File: src/rtl/reg_index_encoder.sv
// Sequential 32-to-5 encoder: drains a register-set mask one index per handshake.
// Optional macro REG_ENC_MSB_FIRST_EN reverses the priority so the highest set bit goes first.
module reg_index_encoder (
  input  logic        clock,
  input  logic        ctrl_reset,
  input  logic        in_valid,
  output logic        in_ready,
  input  logic [31:0] in_vec,
  output logic        out_valid,
  input  logic        out_ready,
  output logic [4:0]  out_index,
  output logic        out_last,
  output logic [5:0]  pending
);

  typedef enum logic {IDLE, DRAIN} state_e;

  state_e      state_q, state_d;
  logic [31:0] pend_q, pend_d;
  logic [4:0]  idx;
  logic [5:0]  cnt;

  // Priority pick from registered state only, so the index holds during a stall.
  always_comb begin
    idx = '0;
`ifdef REG_ENC_MSB_FIRST_EN
    for (int i = 0; i < 32; i++)
      if (pend_q[i]) idx = 5'(i);
`else
    for (int i = 31; i >= 0; i--)
      if (pend_q[i]) idx = 5'(i);
`endif
  end

  always_comb begin
    cnt = '0;
    for (int i = 0; i < 32; i++)
      cnt = cnt + {5'b0, pend_q[i]};
  end

  always_comb begin
    state_d   = state_q;
    pend_d    = pend_q;
    in_ready  = 1'b0;
    out_valid = 1'b0;
    case (state_q)
      IDLE: begin
        in_ready = 1'b1;
        if (in_valid) begin
          pend_d = in_vec;
          if (in_vec != '0) state_d = DRAIN;
        end
      end
      DRAIN: begin
        out_valid = 1'b1;
        if (out_ready) begin
          pend_d = pend_q & ~(32'd1 << idx);
          if (pend_d == '0) state_d = IDLE;
        end
      end
      default: state_d = IDLE;
    endcase
  end

  assign out_index = idx;
  assign out_last  = (state_q == DRAIN) && (cnt == 6'd1);
  assign pending   = cnt;

  always_ff @(posedge clock) begin
    if (ctrl_reset) begin
      state_q <= IDLE;
      pend_q  <= '0;
    end else begin
      state_q <= state_d;
      pend_q  <= pend_d;
    end
  end

endmodule

File: config.mk
export PLATFORM = asap7
export DESIGN_NAME = reg_index_encoder
export DESIGN_NICKNAME = d
export VERILOG_FILES = /design/src/rtl/reg_index_encoder.sv
export SDC_FILE = /design/constraint.sdc
export NUM_CORES = 1
export LEC_CHECK = 0
export BUFFER_PORTS_ARGS = -buffer_cell BUFx4_ASAP7_75t_R
export CORE_MARGIN = 1
export CORE_UTILIZATION = 44
export CORNER = TC
export DETAILED_ROUTE_END_ITERATION = 7
export PLACE_DENSITY = 0.65
export SLEW_MARGIN = 10
export SYNTH_ARGS = -nofsm -noshare
export SYNTH_HDL_FRONTEND = slang
export SYNTH_SLANG_ARGS = --single-unit
File: constraint.sdc
# times in ps, capacitances in fF
create_clock -name clock -period 850 [get_ports clock]
set_input_delay 42.5 -clock clock [delete_from_list [all_inputs] [get_ports clock]]
set_output_delay 42.5 -clock clock [all_outputs]
set_load 1 [all_outputs]
== Yosys cells after proc, flatten, opt, wreduce, memory -nomap -nowiden ==
Index checks and enable logic that the tools add are counted.

* Shift operators: 1
* Bitwise gates (word level): 3
* Equality and inequality tests: 3
* $add $sub $neg: 31
* Multiplexer cells: 42
* Reductions and logical operators: 4

{| class="wikitable"
|+ Operator list
! cell !! number
|-
| 5-bit 2-to-1 mux || 32
|-
| 6-bit by 1-bit adder with 6-bit output || 26
|-
| 32-bit 2-to-1 mux || 2
|-
| 32-bit case mux with 2 select lines || 1
|-
| 32-bit AND || 1
|-
| 32-bit zero test || 1
|-
| 32-bit NOT || 1
|-
| 32-bit nonzero test || 1
|-
| 1-bit by 5-bit << shifter with 32-bit output, first input constant || 1
|-
| 5-bit by 1-bit adder with 6-bit output || 1
|-
| 6-bit by 1-bit == test with 1-bit output, second input constant || 1
|-
| 1-bit 2-to-1 mux || 6
|-
| 4-bit by 1-bit adder with 5-bit output || 1
|-
| 3-bit by 1-bit adder with 4-bit output || 1
|-
| 2-bit != test, second input constant || 2
|-
| 2-bit by 1-bit adder with 3-bit output || 1
|-
| 1-bit by 1-bit adder with 2-bit output || 1
|-
| 1-bit case mux with 2 select lines || 1
|-
| 2-bit AND reduction || 1
|-
| 1-bit logical AND || 1
|-
| 1-bit NOT || 1
|}

* Output and inout bits: 14
* Bits in registers: 33

== Depth between registers and ports, before layout ==
Gate-level depths: netlist of the first run.

* Word-level depth: 39
* Gate-level depth with buffers: 20

== Worst setup path before layout of the first run ==
OpenSTA, ideal clock, no wires.

* Path kind: register -> output
* Start point: reg pend_q[1]
* End point: out out_last
* Slack: 59.0 ps
* Cell stages (with the launch flop): 20
* Data required time: 807.5 ps
* Path buffers: 0
* Arrival time: 748.5 ps
* Path through: DFFHQNx1 > INVx1 > FAx1 > FAx1 > INVx1 > FAx1 > INVx1 > FAx1 > INVx1 > FAx1 > INVx1 > FAx1 > NAND2x1 > FAx1 > INVx1 > FAx1 > INVx1 > FAx1 > OR3x1 > NOR3x1

* Word-level cells in the longest chain between the ends: 33

{| class="wikitable"
|+ Ends and longest elaborated chain
! what !! line !! RTL
|-
| from (decl) || 19 || <nowiki>logic [31:0] pend_q, pend_d;</nowiki>
|-
| from (signal assigned) || 75 || <nowiki>pend_q <= pend_d;</nowiki>
|-
| 1-bit by 1-bit adder with 2-bit output || 38 || <nowiki>cnt = cnt + {5'b0, pend_q[i]};</nowiki>
|-
| 2-bit by 1-bit adder with 3-bit output || 38 ||
|-
| 3-bit by 1-bit adder with 4-bit output || 38 ||
|-
| 4-bit by 1-bit adder with 5-bit output || 38 ||
|-
| 5-bit by 1-bit adder with 6-bit output || 38 ||
|-
| 6-bit by 1-bit adder with 6-bit output (26 in series) || 38 ||
|-
| via pending[3] || 13 || <nowiki>output logic [5:0] pending</nowiki>
|-
| 6-bit by 1-bit == test with 1-bit output || 66 || <nowiki>assign out_last = (state_q == DRAIN) && (cnt == 6'd1);</nowiki>
|-
| 1-bit logical AND || 66 ||
|-
| to (decl) || 12 || <nowiki>output logic out_last,</nowiki>
|}

The timed path passes the listed nets, and every way through them passes these cells.

== Worst setup path in the final report of the first run ==
* Start point: reg pend_q[11]
* End point: out out_last

* Word-level cells in the longest chain between the ends: 23

{| class="wikitable"
|+ Ends and longest elaborated chain
! what !! line
|-
| 6-bit by 1-bit adder with 6-bit output (21 in series) || 38
|-
| 6-bit by 1-bit == test with 1-bit output || 66
|-
| 1-bit logical AND || 66
|}

Every way passes these cells.

==> results of run 1 <==
[what timing repair did]
item | 4_1_cts | 5_1_grt
gates resized for setup | 2 | 1
gates cloned | 0 | 0
setup buffers | 7 | 3
pin swaps | 11 | 6
endpoints found under the setup margin | 3 | 3
hold buffers | 0 | 0
[worst max-delay path, stage by stage (launching register included)]
cell and delay [ps]:
DFFHQNx1 68, FAx1 73, FAx1 78, FAx1 69
INVx1 23, FAx1 53, INVx1 19, FAx1 55
INVx1 20, FAx1 62, NAND2x1 28, FAx1 21
INVx1 17, FAx1 23, INVx1 23, FAx1 56
OR3x1 39, NOR3x1 16, BUFx4f 19
[state kept, by name (all words and copies together) (netlist names)]
register and flops:
state_q 1, pend_q 32
[cell families (layout without fill, tap and decap cells)]
family / after synthesis / count (layout)
AO/OA/AOI/OAI: 135 / 135
adder cells (fa/ha/maj): 26 / 26
XOR/XNOR: 7 / 7
flip-flops: 33 / 33
AND/OR/NAND/NOR: 105 / 105
buffers and inverters: 89 / 151
[how the worst max path moves through the flow]
stage                          start  endpoint  slack, ps  cells past startpoint
after global routing      pend_q[11]  out_last        -57                     18
after floorplan            pend_q[1]  out_last         59                     19
after CTS                 pend_q[27]  out_last        -16                     20
after global placement    pend_q[27]  out_last         36                     20
after detailed placement   pend_q[1]  out_last         14                     20
final                     pend_q[11]  out_last        -10                     18
[cell type report]
class                      instances  area, µm²
multi-input combinational        273       32.6
sequential                        33       9.64
fill                             572       47.4
inverter                          74       3.34
clock buffer                       7      0.554
tap                               74       2.16
timing repair buffer              70       6.85
[where the power goes]
part	internal (mW)	switching (mW)
combinational	0.152	0.135
sequential	0.0514	0.00766
clock	0.00927	0.0156
[metrics by stage]
step | setup slack (ps) | instance area, µm² | cells | utilization, % | hold slack [ps]
2_1_floorplan | 59.0 | 46.9 | 395 | - | 52.5
3_3_place_gp | 35.9 | 53.6 | 514 | 52.3 | 68.3
3_5_place_dp | 13.6 | 53.6 | 514 | 52.3 | 69.5
4_1_cts | -16.3 | 54.8 | 528 | 53.5 | 17.2
5_1_grt | -56.8 | 55.1 | 531 | 53.8 | 13.5
6_report | -9.70 | 55.1 | 531 | 53.8 | 17.7
[synthesized netlist by cell type, types with 2 or more instances]
library cell | n | area [µm²]
NOR2x1 | 8 | 0.700
AND2x2 | 20 | 1.75
BUFx4f | 2 | 0.233
AO32x1 | 10 | 1.17
AO31x2 | 4 | 0.933
XNOR2x2 | 3 | 0.481
OR4x1 | 7 | 0.714
OAI21x1 | 6 | 0.700
OA21x2 | 18 | 1.84
XOR2x2 | 4 | 0.642
NAND2x1 | 25 | 2.19
OA211x2 | 16 | 1.87
AO221x1 | 19 | 2.77
AOI21x1 | 15 | 1.75
AND4x2 | 5 | 0.583
BUFx2 | 10 | 0.729
AOI211x1 | 5 | 0.875
OR5x1 | 4 | 0.467
AO21x1 | 35 | 3.06
AND4x1 | 15 | 1.53
OR2x2 | 2 | 0.175
FAx1 | 26 | 5.31
INVx1 | 71 | 3.11
DFFHQNx1 | 33 | 9.62
BUFx6f | 2 | 0.292
AND3x1 | 14 | 1.22
[metal layers]
layer  part of all wire [%]  wire length, µm
M6                        0                0
M5                      2.8               36
M2                       36              468
M7                        0                0
M4                       13              165
M3                       48              625
==> key figures, run 1 <==
Worst setup path
  • R2R cell count: 10
  • Arr. time, crit path: 817 ps
  • Kind of critical path: reg -> out
  • Element type at the critical path end: output port
  • Crit path max fanout: 2
  • FF-to-FF End: state_q
  • Setup crit start kind: register
  • R2R Setup Slk: 399 ps
  • Critical path required time: 808 ps
  • Worst reg2reg path startpoint: pend_q[14]

Global route
  • Gr ovfl total: 0
  • M3 GRT Util: 21.1%
  • GRT busiest layer: M2
  • M2 GRT Util: 25.0%
  • GRT Util Overall: 10.6%
  • Largest net degree at the start of global routing: 25
  • Vias in the first global route: 3869
  • M4 Usage GRT: 2.78%
  • First-pass GRT wire length: 2000 µm

Yosys
  • Main combinational cell family by area after synthesis: compound AO/OA/AOI/OAI gates
  • Post-synthesis simple-gate area fraction: 21.4%
  • Synthesis warning total: 1
  • Post-Syn Instances: 395
  • Compound-Gate Fraction of Synth Area: 34.3%
  • Adder-cell share of the synthesized area: 11.3%
  • Ys flop type: DFFHQNx1
  • Synth Net Count: 457
  • Register area share after synthesis: 20.5%
  • Post-synthesis xor/xnor area fraction: 2.39%
  • Avg Cell Area, Syn: 0.119 µm²
  • Synth Cell Area: 46.9 µm²
  • Yosys reg bits: 33
  • Synth cell types: 42
  • Ys async rst share: 0%

Routing
  • WL/cell: 2.44 µm
  • DRT iter0 DRCs: 110
  • Via count: 4103
  • WL final: 1300 µm
  • Vias/cell: 7.73
  • DRC: 0
  • Routed Antenna Nets: 0
  • Pre-antenna DRT Iters: 4

Placement
  • Port-buffer cells: 49
  • Post-DP HPWL: 1040 µm
  • Final RePlAce weighted congestion: 0.624

CTS
  • CTS max path bufs: 2
  • Clock Sinks: 33
  • Clock transition at path regs: 32 ps
  • CTS tree: built
  • Worst-Skew Late Latency: 53 ps
  • H-tree depth: 2
  • Clock root buffer: BUFx2
  • Total CTS buffers: 5

Floorplanning
  • Die Span Y: 12.3 µm
  • Die extent in x: 12.3 µm
  • Num ports: 50
  • Row count: 37
  • Die Area: 152 µm²
  • Core ar.: 102 µm²
  • Initial Utilization: 45.7%

STA
  • Fin. max-slew vios: 0
  • Fin Setup TNS: -9.70 ps
  • RSZ-0062 raised after global routing: yes
  • Worst Slack Setup Final: -9.70 ps
  • Worst slew pin tran: 141 ps
  • Slew margin rel.: 56.1%
  • Top achievable clock speed: 1160 MHz
  • Final setup violation count: 1
  • Final hold vios: 0
  • Fin crit period: 860 ps
  • Tcrit/Tclk final: 101%
  • Clk_skew: 4.93 ps

Final layout
  • N_diodes: 0
  • Layout area overhead: 17.5%
  • Commonest non-fill, non-tap cells in the layout: INVx1 (70), BUFx4 (48), AO21x1 (35)
  • Post-layout net count: 519
  • Most common cell after layout, fill and taps aside: INVx1
  • Layout cell share with drive strength beyond 1: 35.0%

Min path
  • Worst hold start: in_vec[30]
  • Hold path cells: 3
  • Worst min-delay path class: in -> reg
  • Worst hold endpoint: pend_q[30]

Power
  • Pwr dens: 6730 mW/mm²
  • Tot Pwr: 371 µW
  • LEAKAGE: 43.0 nW
  • VDD IR max: 0.00600 V

Flow run
  • Max cap viols: 0

Outcome
  • Failing checks: negative setup slack
  • Outcome: finished, violations left
Note: power is estimated with default switching activity, not from simulation.
==> run 2, diff against run 1 <==
--- a/config.mk
+++ b/config.mk
@@ -6,7 +6,7 @@
 export NUM_CORES = 1
 export LEC_CHECK = 0
 export BUFFER_PORTS_ARGS = -buffer_cell BUFx4_ASAP7_75t_R
-export CORE_MARGIN = 1
+export CORE_MARGIN = 2
 export CORE_UTILIZATION = 44
 export CORNER = TC
 export DETAILED_ROUTE_END_ITERATION = 7
==> run 2 against run 1 <==
  * The flow still finishes with violations (negative setup slack)
  * Cell count is 0.38% higher
  * Utilization increased by 0.30 points
  * Worst setup slack lost 1.1 ps
  * Global-route usage decreased by 3.0 points
  * Sequential share of layout area fell by 0.097 points
  * Clock-buffer cell count did not move
  * Via count rose by 0.56%
  * Register-to-register slack better by 2 ps
  * Critical path type unchanged
  * Critical endpoint unchanged
  * Highest routed layer unchanged
==> key figures, run 2 (synthesis results as in run 1) <==
Outcome
  • Outcome: finished, violations left (unchanged)
  • Failing checks: negative setup slack (unchanged)

Global route
  • Gr ovfl total: 0 (unchanged)
  • Largest net degree at the start of global routing: 25 (unchanged)
  • Vias in the first global route: 3746 (was 3869)
  • GRT Util Overall: 7.55% (was 10.6%)
  • First-pass GRT wire length: 2010 µm (was 2000 µm)

STA
  • Tcrit/Tclk final: 101% (about the same)
  • Slew margin rel.: 56.1% (about the same)
  • Fin Setup TNS: -10.8 ps (was -9.70 ps)
  • Top achievable clock speed: 1160 MHz (about the same)
  • Worst slew pin tran: 141 ps (about the same)
  • Worst Slack Setup Final: -10.8 ps (was -9.70 ps)
  • Clk_skew: 5.35 ps (was 4.93 ps)
  • Fin crit period: 861 ps (was 860 ps)
  • RSZ-0062 raised after global routing: yes (unchanged)
  • Final hold vios: 0 (unchanged)
  • Fin. max-slew vios: 0 (unchanged)
  • Final setup violation count: 1 (unchanged)

CTS
  • CTS tree: built (unchanged)
  • Total CTS buffers: 5 (unchanged)
  • Worst-Skew Late Latency: 53 ps (about the same)
  • Clock transition at path regs: 34 ps (was 32 ps)
  • Clock Sinks: 33 (unchanged)
  • H-tree depth: 2 (unchanged)
  • CTS max path bufs: 2 (unchanged)
  • Clock root buffer: BUFx2 (unchanged)

Routing
  • Pre-antenna DRT Iters: 4 (unchanged)
  • WL/cell: 2.49 µm (was 2.44 µm)
  • Vias/cell: 7.74 (was 7.73)
  • Via count: 4126 (was 4103)
  • M3 wire len: 645 µm (was 625 µm)
  • M4 WL post-DR: 173 µm (was 165 µm)
  • DRC: 0 (unchanged)
  • WL M2: 462 µm (was 468 µm)
  • DRT iter0 DRCs: 150 (was 110)
  • Routed Antenna Nets: 0 (unchanged)
  • WL final: 1330 µm (was 1300 µm)

Worst setup path
  • CP top delay family: adder cells (unchanged)
  • CP max stage delay: 80 ps (was 78 ps)
  • CP max-delay cell: FAx1 (unchanged)
  • Worst Path Buf+Inv: 7 (was 6)
  • Arr. time, crit path: 818 ps (was 817 ps)
  • Crit path max fanout: 2 (unchanged)
  • Crit path launch: pend_q[13] (was pend_q[11])
  • Element type at the critical path end: output port (unchanged)
  • Setup crit start kind: register (unchanged)
  • Kind of critical path: reg -> out (unchanged)
  • R2R Setup Slk: 402 ps (was 399 ps)
  • Cell mode on critical path: FAx1 (unchanged)
  • Critical path required time: 808 ps (about the same)
  • Cell Chain, Critical Path: FAx1 -> FAx1 -> FAx1 -> INVx1 -> FAx1 -> INVx1 -> FAx1 -> INVx1 -> FAx1 -> BUFx3 -> NAND2x2 -> FAx1 -> INVx1 -> FAx1 -> INVx1 -> FAx1 -> OR3x1 -> NOR3x1 -> BUFx4f (was FAx1 -> FAx1 -> FAx1 -> INVx1 -> FAx1 -> INVx1 -> FAx1 -> INVx1 -> FAx1 -> NAND2x1 -> FAx1 -> INVx1 -> FAx1 -> INVx1 -> FAx1 -> OR3x1 -> NOR3x1 -> BUFx4f)
  • Worst reg2reg path startpoint: pend_q[11] (was pend_q[14])

Final layout
  • Post-Route Utilization: 54.1% (was 53.8%)
  • Post-layout net count: 520 (was 519)
  • Commonest non-fill, non-tap cells in the layout: INVx1 (68), BUFx4 (46), AO21x1 (35) (was INVx1 (70), BUFx4 (48), AO21x1 (35))
  • Largest Register: pend_q (unchanged)
  • N_diodes: 0 (unchanged)
  • Most common cell after layout, fill and taps aside: INVx1 (unchanged)
  • Regs by FF count: pend_q (32), state_q (1) (unchanged)
  • Layout cell share with drive strength beyond 1: 35.9% (was 35.0%)
  • Design area: 55.4 µm² (was 55.1 µm²)
  • Layout area overhead: 18.2% (was 17.5%)
  • Max reg flops: 32 (unchanged)

Placement
  • Port-buffer cells: 49 (unchanged)
  • Final RePlAce weighted congestion: 0.636 (was 0.624)
  • Post-DP HPWL: 1080 µm (was 1040 µm)
  • Pre-CTS WS: 10.3 ps (was 13.6 ps)
  • Area post-placement: 53.6 µm² (unchanged)

Floorplanning
  • Core ar.: 102 µm² (unchanged)
  • Initial Utilization: 45.7% (unchanged)
  • Num ports: 50 (unchanged)
  • Row count: 37 (unchanged)
  • Die Area: 205 µm² (was 152 µm²)
  • Die extent in x: 14.3 µm (was 12.3 µm)
  • Die Span Y: 14.3 µm (was 12.3 µm)

Power
  • Tot Pwr: 379 µW (was 371 µW)
  • VDD IR max: 0.00715 V (was 0.00600 V)
  • LEAKAGE: 43.6 nW (was 43.0 nW)
  • Pwr dens: 6840 mW/mm² (was 6730 mW/mm²)

Min path
  • Worst hold start: in_vec[30] (unchanged)
  • Worst min-delay path class: in -> reg (unchanged)

Flow run
  • Max cap viols: 0 (unchanged)
-- run 2: timing repair --
item | in CTS | in global routing
gates resized for setup | 5 | 4
pin swaps | 14 | 4
hold buffers | 0 | 0
cloned | 0 | 0
endpoints found under the setup margin | 3 | 3
setup buffers | 9 | 4
-- run 2: final cells by class --
type / count / area, µm²
clock buffer: 7 / 0.554
timing repair buffer: 71 / 7.00
clock inverter: 1 / 0.0729
sequential: 33 / 9.64
multi-input combinational: 273 / 32.6
tap: 74 / 2.16
fill: 579 / 47.1
inverter: 74 / 3.37
-- run 2: worst min-delay path: cells and delay by family --
family	cells	cell delay, ps
compound gates	1	10
buf+inv	1	23
simple gates	1	13
-- run 2: power breakdown --
part           total, mW  internal [mW]  switching, mW
sequential        0.0590         0.0513        0.00768
combinational      0.294          0.155          0.139
clock             0.0258        0.00975         0.0160
-- run 2: final timing paths --
| path | endpoint | cells after the start |
|---|---|---|
| min reg2reg | pend_q[5] | 2 |
| min | pend_q[30] | 3 |
| max | out_last | 19 |
| max reg2reg | state_q | 11 |
-- run 2: stage by stage --
stage	std cells	hold WS, ps
final	533	17.1
after CTS	531	17.4
after floorplan	395	52.5
after global placement	514	68.8
after detailed placement	514	69.7
after global routing	533	16.6
-- run 2: layer usage --
metal / share of wire [%] / up-vias / global-route usage, %
M2: 35 / 2245 / 17.0
M4: 13 / 40 / 2.46
M3: 49 / 360 / 15.0
M5: 3.5 / 0 / 1.99
M1: - / 1481 / -
M7: 0 / - / 0
M6: 0 / 0 / 0
==> run 3, diff against run 2 <==
--- a/config.mk
+++ b/config.mk
@@ -7,10 +7,10 @@
 export LEC_CHECK = 0
 export BUFFER_PORTS_ARGS = -buffer_cell BUFx4_ASAP7_75t_R
 export CORE_MARGIN = 2
-export CORE_UTILIZATION = 44
+export CORE_UTILIZATION = 30
 export CORNER = TC
 export DETAILED_ROUTE_END_ITERATION = 7
-export PLACE_DENSITY = 0.65
+export PLACE_DENSITY = 0.49
 export SLEW_MARGIN = 10
 export SYNTH_ARGS = -nofsm -noshare
 export SYNTH_HDL_FRONTEND = slang
==> run 3 against run 2 <==
  * The run still ends with negative setup slack unresolved
  * Via count up 1.5%
  * Sequential share of layout area is essentially flat
  * First-iteration DRC count down 21%
  * Register-to-register slack got worse by 15 ps
  * Fmax fell by 1.1%
  * Design area about the same
  * Power fell by 3.3%
  * Largest cell class unchanged
  * Highest routed layer unchanged
==> key figures, run 3 (synthesis results as in run 1) <==
Global route
  • GRT Util Overall: 6.72% (was 7.55%)
  • Largest net degree at the start of global routing: 25 (unchanged)
  • Vias in the first global route: 3797 (was 3746)
  • First-pass GRT wire length: 2240 µm (was 2010 µm)
  • Gr ovfl total: 0 (unchanged)

STA
  • Tcrit/Tclk final: 102% (was 101%)
  • Fin Setup TNS: -20.1 ps (was -10.8 ps)
  • Final setup violation count: 1 (unchanged)
  • Worst Slack Setup Final: -20.1 ps (was -10.8 ps)
  • Final hold vios: 0 (unchanged)
  • Fin crit period: 870 ps (was 861 ps)
  • RSZ-0062 raised after global routing: yes (unchanged)
  • Clk_skew: 3.50 ps (was 5.35 ps)
  • Top achievable clock speed: 1150 MHz (was 1160 MHz)
  • Worst hold margin: 17.7 ps (was 17.1 ps)
  • Worst slew pin tran: 153 ps (was 141 ps)
  • Fin. max-slew vios: 0 (unchanged)
  • Slew margin rel.: 52.3% (was 56.1%)

Routing
  • Pre-antenna DRT Iters: 4 (unchanged)
  • DRT iter0 DRCs: 119 (was 150)
  • WL M2: 558 µm (was 462 µm)
  • DRC: 0 (unchanged)
  • WL final: 1490 µm (was 1330 µm)
  • Routed Antenna Nets: 0 (unchanged)
  • Vias/cell: 7.71 (was 7.74)
  • M3 wire len: 708 µm (was 645 µm)
  • WL/cell: 2.75 µm (was 2.49 µm)
  • DR top layer: M5 (unchanged)
  • M4 WL post-DR: 170 µm (was 173 µm)
  • Via count: 4187 (was 4126)

Worst setup path
  • Critical path required time: 808 ps (about the same)
  • R2R cell count: 6 (was 11)
  • Crit path max fanout: 6 (was 2)
  • Element type at the critical path end: output port (unchanged)
  • Arr. time, crit path: 828 ps (was 818 ps)
  • Kind of critical path: reg -> out (unchanged)
  • Setup crit start kind: register (unchanged)

Final layout
  • Layout area overhead: 18.3% (was 18.2%)
  • Fin cells: 543 (was 533)
  • Largest Register: pend_q (unchanged)
  • Commonest non-fill, non-tap cells in the layout: INVx1 (70), BUFx4 (51), AO21x1 (35) (was INVx1 (68), BUFx4 (46), AO21x1 (35))
  • Post-layout net count: 515 (was 520)
  • N_diodes: 0 (unchanged)
  • Most common cell after layout, fill and taps aside: INVx1 (unchanged)
  • Number of fillers in the final layout: 805 (was 579)
  • Max reg flops: 32 (unchanged)
  • Regs by FF count: pend_q (32), state_q (1) (unchanged)
  • Layout cell share with drive strength beyond 1: 34.4% (was 35.9%)

Outcome
  • Failing checks: negative setup slack (unchanged)
  • Outcome: finished, violations left (unchanged)

Min path
  • Worst min-delay path class: in -> reg (unchanged)
  • Hold path cells: 3 (unchanged)

Floorplanning
  • Core ar.: 151 µm² (was 102 µm²)
  • Die Span Y: 16.5 µm (was 14.3 µm)
  • Die Area: 272 µm² (was 205 µm²)
  • Row count: 45 (was 37)
  • Num ports: 50 (unchanged)
  • Initial Utilization: 31.1% (was 45.7%)
  • Die extent in x: 16.5 µm (was 14.3 µm)

CTS
  • Total CTS buffers: 5 (unchanged)
  • Hold-fix buffers, CTS: 0 (unchanged)
  • Worst-Skew Late Latency: 56 ps (was 53 ps)
  • Clock Sinks: 33 (unchanged)
  • Clock transition at path regs: 22 ps (was 34 ps)
  • CTS tree: built (unchanged)
  • Clock root buffer: BUFx4 (was BUFx2)
  • CTS max path bufs: 2 (unchanged)
  • H-tree depth: 2 (unchanged)

Power
  • Pwr dens: 6610 mW/mm² (was 6840 mW/mm²)
  • LEAKAGE: 43.1 nW (was 43.6 nW)
  • VDD IR max: 0.00268 V (was 0.00715 V)
  • Tot Pwr: 367 µW (was 379 µW)

Placement
  • Post-DP HPWL: 1190 µm (was 1080 µm)
  • DP Cell Count: 531 (was 514)
  • Port-buffer cells: 49 (unchanged)
  • Final RePlAce weighted congestion: 0.620 (was 0.636)

Flow run
  • Max cap viols: 0 (unchanged)
## run 3: final timing paths
kind / end / slack (ps) / start
setup / recovery: out_last / -20 / pend_q[3]
hold / removal: pend_q[30] / 18 / in_vec[30]
setup reg to reg: pend_q[21] / 387 / state_q
hold reg to reg: pend_q[5] / 80 / pend_q[5]
## run 3: routing by layer
metal	vias up	global-route usage [%]
M4	45	2.15
M7	-	0
M6	0	0
M1	1469	-
M5	0	1.67
M2	2360	15.7
M3	313	13.0
## run 3: area by class of cell
type / count / area (µm²) / share of cell area (%)
sequential: 33 / 9.64 / 17.4
clock buffer: 7 / 0.700 / 1.26
multi-input combinational: 273 / 32.6 / 58.7
tap: 90 / 2.62 / 4.73
inverter: 74 / 3.34 / 6.02
timing repair buffer: 66 / 6.59 / 11.9
## run 3: power breakdown
part           switching (mW)  internal, mW  total (mW)
logic                   0.135         0.143       0.277
registers             0.00789        0.0515      0.0594
clock network          0.0158        0.0140      0.0298
## run 3: repair_timing
action	CTS	global route
setup buffers	4	1
resized for setup	3	4
pin swaps	12	1
setup endpoints to repair	3	3
## run 3: metrics by stage
stage | worst slack, ps | cell area [µm²] | utilization [%]
after CTS | -23.9 | 55.3 | 36.6
after floorplan | 59.0 | 46.9 | -
after detailed placement | 8.36 | 54.2 | 35.9
final | -20.1 | 55.5 | 36.8
after global placement | 28.7 | 54.2 | 35.9
after global routing | -75.5 | 55.5 | 36.8
## run 3: critical path, stage by stage (launching register included)
cell      delay, ps
DFFHQNx1         60
INVx2            21
FAx1             74
FAx1             39
INVx1            21
FAx1             66
FAx1             78
INVx1            19
FAx1             40
INVx1            20
FAx1             88
FAx1             43
INVx1            20
FAx1             30
INVx1            20
FAx1             56
OR3x1            41
NOR3x1           15
BUFx4f           20
